`src/rtl/sram_bridge.sv`:
```
// sram_bridge: blocking bridge from the memory pipeline stage to an
// SRAM-like two-phase handshake bus. One bus transaction per request;
// the pipeline is held with a combinational stall until the transaction
// finishes, and the read word is returned through a register.
//
// Bus handshake: bus_req and all bus_* fields are registered and stay
// constant while bus_req=1; the address phase completes in the cycle
// bus_addr_ok is sampled high, after which bus_req drops. The data phase
// completes in the cycle bus_data_ok is sampled high (never earlier than
// its bus_addr_ok); bus_rdata is only meaningful in that cycle.
// With POST_WRITE=1 a write releases the pipeline right after bus_addr_ok
// and its bus_data_ok is absorbed later through the pend_w flag; no new
// request is issued while pend_w is set.
module sram_bridge #(
  parameter int POST_WRITE = 0
) (
  input  logic        clk,
  input  logic        rst,
  input  logic        req_en,
  input  logic        req_wr,
  input  logic [31:0] req_addr,
  input  logic [3:0]  req_mask,
  input  logic [31:0] req_data,
  output logic        stall,
  output logic [31:0] rdata,
  output logic        bus_req,
  output logic        bus_wr,
  output logic [31:0] bus_addr,
  output logic [3:0]  bus_wstrb,
  output logic [31:0] bus_wdata,
  input  logic        bus_addr_ok,
  input  logic        bus_data_ok,
  input  logic [31:0] bus_rdata
);

  typedef enum logic [1:0] {
    IDLE = 2'd0,
    ADDR = 2'd1,
    DATA = 2'd2,
    DONE = 2'd3
  } state_t;

  localparam logic POSTED = (POST_WRITE != 0);

  state_t state;
  state_t state_nxt;
  logic   pend_w;
  logic   issue;
  logic   rd_cap;
  logic   post_set;
  logic   post_clr;

  // Byte offset bits are dropped; the bus is word addressed.
  logic   unused_addr_lsb;
  assign unused_addr_lsb = &{1'b0, req_addr[1:0]};

  // Next-state decode and per-cycle handshake events
  always_comb begin
    state_nxt = state;
    issue     = 1'b0;
    rd_cap    = 1'b0;
    post_set  = 1'b0;
    case (state)
      IDLE: begin
        // A posted write still in flight blocks the next issue.
        if (req_en && !pend_w) begin
          issue     = 1'b1;
          state_nxt = ADDR;
        end
      end
      ADDR: begin
        if (bus_addr_ok) begin
          if (bus_data_ok) begin
            rd_cap    = !bus_wr;
            state_nxt = DONE;
          end else if (bus_wr && POSTED) begin
            post_set  = 1'b1;
            state_nxt = DONE;
          end else begin
            state_nxt = DATA;
          end
        end
      end
      DATA: begin
        if (bus_data_ok) begin
          rd_cap    = !bus_wr;
          state_nxt = DONE;
        end
      end
      DONE: begin
        // The request still on req_en here is the one just served.
        state_nxt = IDLE;
      end
      default: state_nxt = IDLE;
    endcase
  end

  // Late data acknowledge of a posted write, seen outside a transaction
  assign post_clr = pend_w && bus_data_ok && ((state == IDLE) || (state == DONE));

  assign stall = ((state == IDLE) && req_en) || (state == ADDR) || (state == DATA);

  // FSM state register
  always_ff @(posedge clk or negedge rst) begin
    if (!rst) state <= IDLE;
    else      state <= state_nxt;
  end

  // Posted-write pending flag
  always_ff @(posedge clk or negedge rst) begin
    if (!rst)          pend_w <= 1'b0;
    else if (post_set) pend_w <= 1'b1;
    else if (post_clr) pend_w <= 1'b0;
  end

  // Bus request and transaction fields, latched once per issue
  always_ff @(posedge clk or negedge rst) begin
    if (!rst) begin
      bus_req   <= 1'b0;
      bus_wr    <= 1'b0;
      bus_addr  <= 32'h0;
      bus_wstrb <= 4'h0;
      bus_wdata <= 32'h0;
    end else if (issue) begin
      bus_req   <= 1'b1;
      bus_wr    <= req_wr;
      bus_addr  <= {req_addr[31:2], 2'b00};
      bus_wstrb <= req_wr ? req_mask : 4'h0;
      bus_wdata <= req_data;
    end else if ((state == ADDR) && bus_addr_ok) begin
      bus_req   <= 1'b0;
    end
  end

  // Read word register; only a read capture changes it
  always_ff @(posedge clk or negedge rst) begin
    if (!rst)        rdata <= 32'h0;
    else if (rd_cap) rdata <= bus_rdata;
  end

endmodule

```
`config.mk`:
```
export PLATFORM = ihp-sg13g2
export DESIGN_NAME = sram_bridge
export DESIGN_NICKNAME = d
export VERILOG_FILES = /design/src/rtl/sram_bridge.sv
export SDC_FILE = /design/constraint.sdc
export NUM_CORES = 1
export LEC_CHECK = 0
export BUFFER_PORTS_ARGS = -buffer_cell sg13g2_buf_2
export CORE_UTILIZATION = 44
export DETAILED_ROUTE_END_ITERATION = 7
export PLACE_DENSITY = 0.77
export SLEW_MARGIN = 25
export SYNTH_ARGS = -nofsm -noshare
export SYNTH_HDL_FRONTEND = slang
export SYNTH_SLANG_ARGS = --single-unit
```
`constraint.sdc`:
```
create_clock -name clk -period 1.7 [get_ports clk]
set_input_delay 0 -clock clk [delete_from_list [all_inputs] [get_ports clk]]
set_output_delay 0 -clock clk [all_outputs]
set_load 0.02 [all_outputs]
```
Word-level counts from Yosys, hierarchy flattened
Index checks and enable logic that the tools add are counted.

Eq/ne operators: 6. Multiplexer cells: 13. Reduce and logical (&&, ||, !) cells: 8.

Operators by type and width (number): 2-bit one-hot mux with 4 select lines (1); 1-bit two-way mux (7); 2-bit two-way mux (3); 2-bit != test, second input constant (3); 2-bit == test, second input constant (2); 4-bit two-way mux (1); 3-bit AND reduction (1); 2-bit by 1-bit == test with 1-bit output, second input constant (1); 1-bit logical AND (2); 2-bit logical NOT (1); 1-bit logical OR (2); 1-bit one-hot mux with 2 select lines (1); 2-bit nonzero test (1); 1-bit logical NOT (1).

Register bits after elaboration: 102. Bits of input ports: 106. Output and inout port bits: 103. Word-level logic and storage cells: 34.

Longest topological paths before layout
Depth after elaboration: 4. Gate-level depth with buffers: 6. Gate-level depth less buffers: 3.

Least setup slack after synthesis
Ideal clock, no wire load.

Path type: register to register. Start: reg state[1]. End: reg rdata[10]. Library setup time: 0.122 ns. Data arrival time: 0.816 ns. Required time: 1.578 ns. Setup slack: 0.762 ns. Cell stages (with the launch flop): 5. Path buffers: 1. Clock period less this slack: 0.938 ns. Cells stage by stage: dfrbpq_1 > nand3b_1 > a21oi_2 > buf_8 > mux2_1.

Word-level cells in the longest chain between the ends: 2. Elaborated cells on any way between the ends: 3. Classes of those cells: eq/ne: 2; mux: 1.

Ends and longest elaborated chain: start: declaration (RTL line 45) `state_t state;`; start signal: assignment (RTL line 106) `else state <= state_nxt;`; 2-bit == test / 2-bit by 1-bit == test with 1-bit output (equally long branches) (RTL line 63) `case (state)`; 1-bit one-hot mux with 2 select lines * (RTL line 63); end signal: assignment (RTL line 138) `else if (rd_cap) rdata <= bus_rdata;`; end: declaration (RTL line 25) `output logic [31:0] rdata,`.

Every way passes the cells marked *; elsewhere a longest branch is shown, timed or not. A chain may end at the register's enable or synchronous reset.

Final worst setup path
Start: reg state[1]. End: reg rdata[25].

Same word-level chain as after synthesis.

==> out/metrics.yaml <==
floorplan:
  ioPinCount: 209
  taps: 0
  chipHeight_um: 163
  fp-row-count: 33
  start_util: 0.452
  fp.dieW_um: 163
  core-area_um2: 15900
  die-area_um2: 26500
critical_path:
  rr_worst_depth: 4
  cp-start-kind: "register"
  cp-endpoint: "rdata[25]"
  cpPeakStageDelay_ns: 0.38
  worst-endpoint-arrival_ns: 1.46
  slowest_stage: "dlygate4sd3_1"
  timing.critical_path.cells: "nand3b_1 > a21oi_2 > mux2_1 > dlygate4sd3_1"
  ff2ff_setup_slack_ns: 0.46
  r2r-end: "rdata[25]"
  crit_path_max_fanout: 8
  setup.worst_path.start: "state[1]"
  worstSetupPathType: "register to register"
  required_ns: 1.92
  end_kind: "register"
  timing.rr.start: "state[1]"
layout:
  final_util: 0.708
  drive_gt1_frac: 0.382
  fin_area_um2: 11200
  fin_cells: 589
  area_growth_pct: 56.5
  nFillCells: 629
  antenna_cells: 0
  fin_nets: 687
pwr:
  p_leak_nw: 410
  ir_worst_vdd_mv: 10.6
  power_switching_mw: 2.53
  intPower_mw: 7.28
  p_seq_frac: 0.543
  power_mw: 9.81
  switching_share: 0.258
  clock_power_share: 0.135
  powerDensity_nw_per_um2: 873
  combPwrFrac: 0.322
synthesis:
  ys_warn_count: 1
  synth.distinct_cells: 18
  netlist_area_um2: 7180
  ys_seq_area_frac: 0.696
  synth_seq_cells: 102
  postSynthAreaPerCell_um2: 30.6
  synthCells: 235
timing:
  rsz0062_at_grt: "no"
  drv_fanout: 1
  setup_viol: 0
  tightest_slew_ns: 0.245
  fin_skew_ns: 0.00291
  fin_crit_ns: 1.24
  fin_crit_sh: 0.731
  hold_ws_ns: 0.213
  fin_tns_setup_ns: 0
  finalHoldViolCount: 0
  fmax_mhz: 805
  fin_ws_ns: 0.457
  final_max_slew_viol_count: 0
  max_slew_margin: 0.902
clock_network:
  ctsLongestPathBuffers: 2
  h-tree-depth: 4
  hold_buffers: 101
  root_buffer: "buf_4"
  cts_buffers: 17
  cts_setup_buffers: 0
  cts_tree: "done"
  cts_resized: 0
  cts_num_sinks: 102
  clock_latency_ns: 0.34
  clkTransAtPathRegs_ns: 0.04
detailed_routing:
  wl_per_cell_um: 31.3
  drt_wl_total_mm: 18.4
  drt_pass1_iterations: 4
  vias: 3149
  antenna_left: 0
  vias_per_cell: 5.35
  drt_iter0_drc: 126
  drc: 0
job:
  drv_cap: 0
placement:
  preCtsSetupSlack_ns: 0.533
  dp.cells: 457
  place_area_um2: 9080
  hpwl_mm: 12.5
  place_congestion: 0.567
  portBuffers: 204
min_path:
  min_path_cells: 3
  hp-class: "input pin to register"
global_routing:
  grt.total_usage: 0.0932
  first_global_vias: 3441
  antenna_found_initial: 0
  grt-ovfl-total: 0
  grt_max_degree: 17
  grt_pass1_wl_mm: 26.8
status:
  status: "finished, violations left"
  violations: "max-fanout violations"
==> critical path: cells and delay by family (launching register included) <==
family / cells / cell delay [ns]
compound gates: 1 / 0.16
buf+inv: 1 / 0.38
flops: 1 / 0.23
mux: 1 / 0.19
simple gates: 1 / 0.17
==> worst min path at each step <==
stage / startpoint / endpoint / slack (ns)
final: bus_rdata[2] / rdata[2] / 0.21
after global routing: req_data[0] / bus_wdata[0] / 0.19
after CTS: req_mask[2] / bus_wstrb[2] / -0.09
after detailed placement: bus_rdata[2] / rdata[2] / 0.19
after global placement: bus_rdata[16] / rdata[16] / 0.19
after floorplan: rst / bus_addr[10] / 0.1
==> layout make-up <==
class / count / area [um^2] / share of cell area
sequential: 102 / 5000 / 0.445
timing repair buffer: 339 / 3790 / 0.338
multi-input combinational: 116 / 1970 / 0.175
clock buffer: 17 / 392 / 0.0349
clock inverter: 10 / 54.4 / 0.00484
inverter: 3 / 16.3 / 0.00145
tie: 2 / 14.5 / 0.00129
==> cells in the final DEF, fill, tap and decap left out <==
cell type      synthesis  layout
a21o_1                 1       1
a21oi_1                2       2
a21oi_2                1       1
a221oi_1               1       1
and2_1                 4       4
buf_1                  2      27
buf_2                  4     206
buf_4                  3       2
buf_8                  4      16
dfrbpq_1             102     102
dlygate4sd3_1          0     105
inv_1                  3      13
mux2_1                99      99
nand2_1                1       1
nand2b_1               2       2
nand3b_1               2       2
nor3_1                 1       1
o21ai_1                2       2
tielo                  1       2
==> power groups by stage <==
stage | combinational, mW | clock, mW | sequential [mW]
finish | 3.16 | 1.32 | 5.33
global route | 3.35 | 1.44 | 5.43
CTS | 3.15 | 1.35 | 5.32
detailed placement | 2.98 | 0 | 5.33
global placement | 2.94 | 0 | 5.31
floorplan | 1.11 | 0 | 5.94
==> flip-flops by register name, summed over array words and instances (netlist names) <==
signal     flops
rdata         32
bus_req        1
bus_wstrb      4
state          2
bus_wdata     32
bus_wr         1
bus_addr      30
==> synthesized netlist by cell type, drive strengths merged <==
cell	instances	area, um^2
mux2	99	1800
nand2b	2	18.1
nand2	1	7.26
dfrbpq	102	5000
nand3b	2	25.4
a221oi	1	14.5
and2	4	36.3
nor3	1	9.07
tielo	1	7.26
a21oi	3	32.7
o21ai	2	18.1
a21o	1	12.7
buf	13	189
inv	3	16.3
==> logic make-up after synthesis <==
| logic type | synth area share |
|---|---|
| AND/OR/NAND/NOR | 0.0134 |
| multiplexers | 0.250 |
| other | 0.00101 |
| flip-flops | 0.696 |
| buffers and inverters | 0.0286 |
| AO/OA/AOI/OAI | 0.0109 |
==> routing by layer <==
metal | part of all wire | track usage | up-vias | routed length [um]
Metal5 | 0 | 0 | - | 0
Metal4 | 0.0099 | 0 | 0 | 182
Metal3 | 0.40 | 0.133 | 45 | 7360
Metal2 | 0.59 | 0.253 | 1497 | 10900
Metal1 | - | - | 1607 | -
Power figures use the tool's default switching activity.
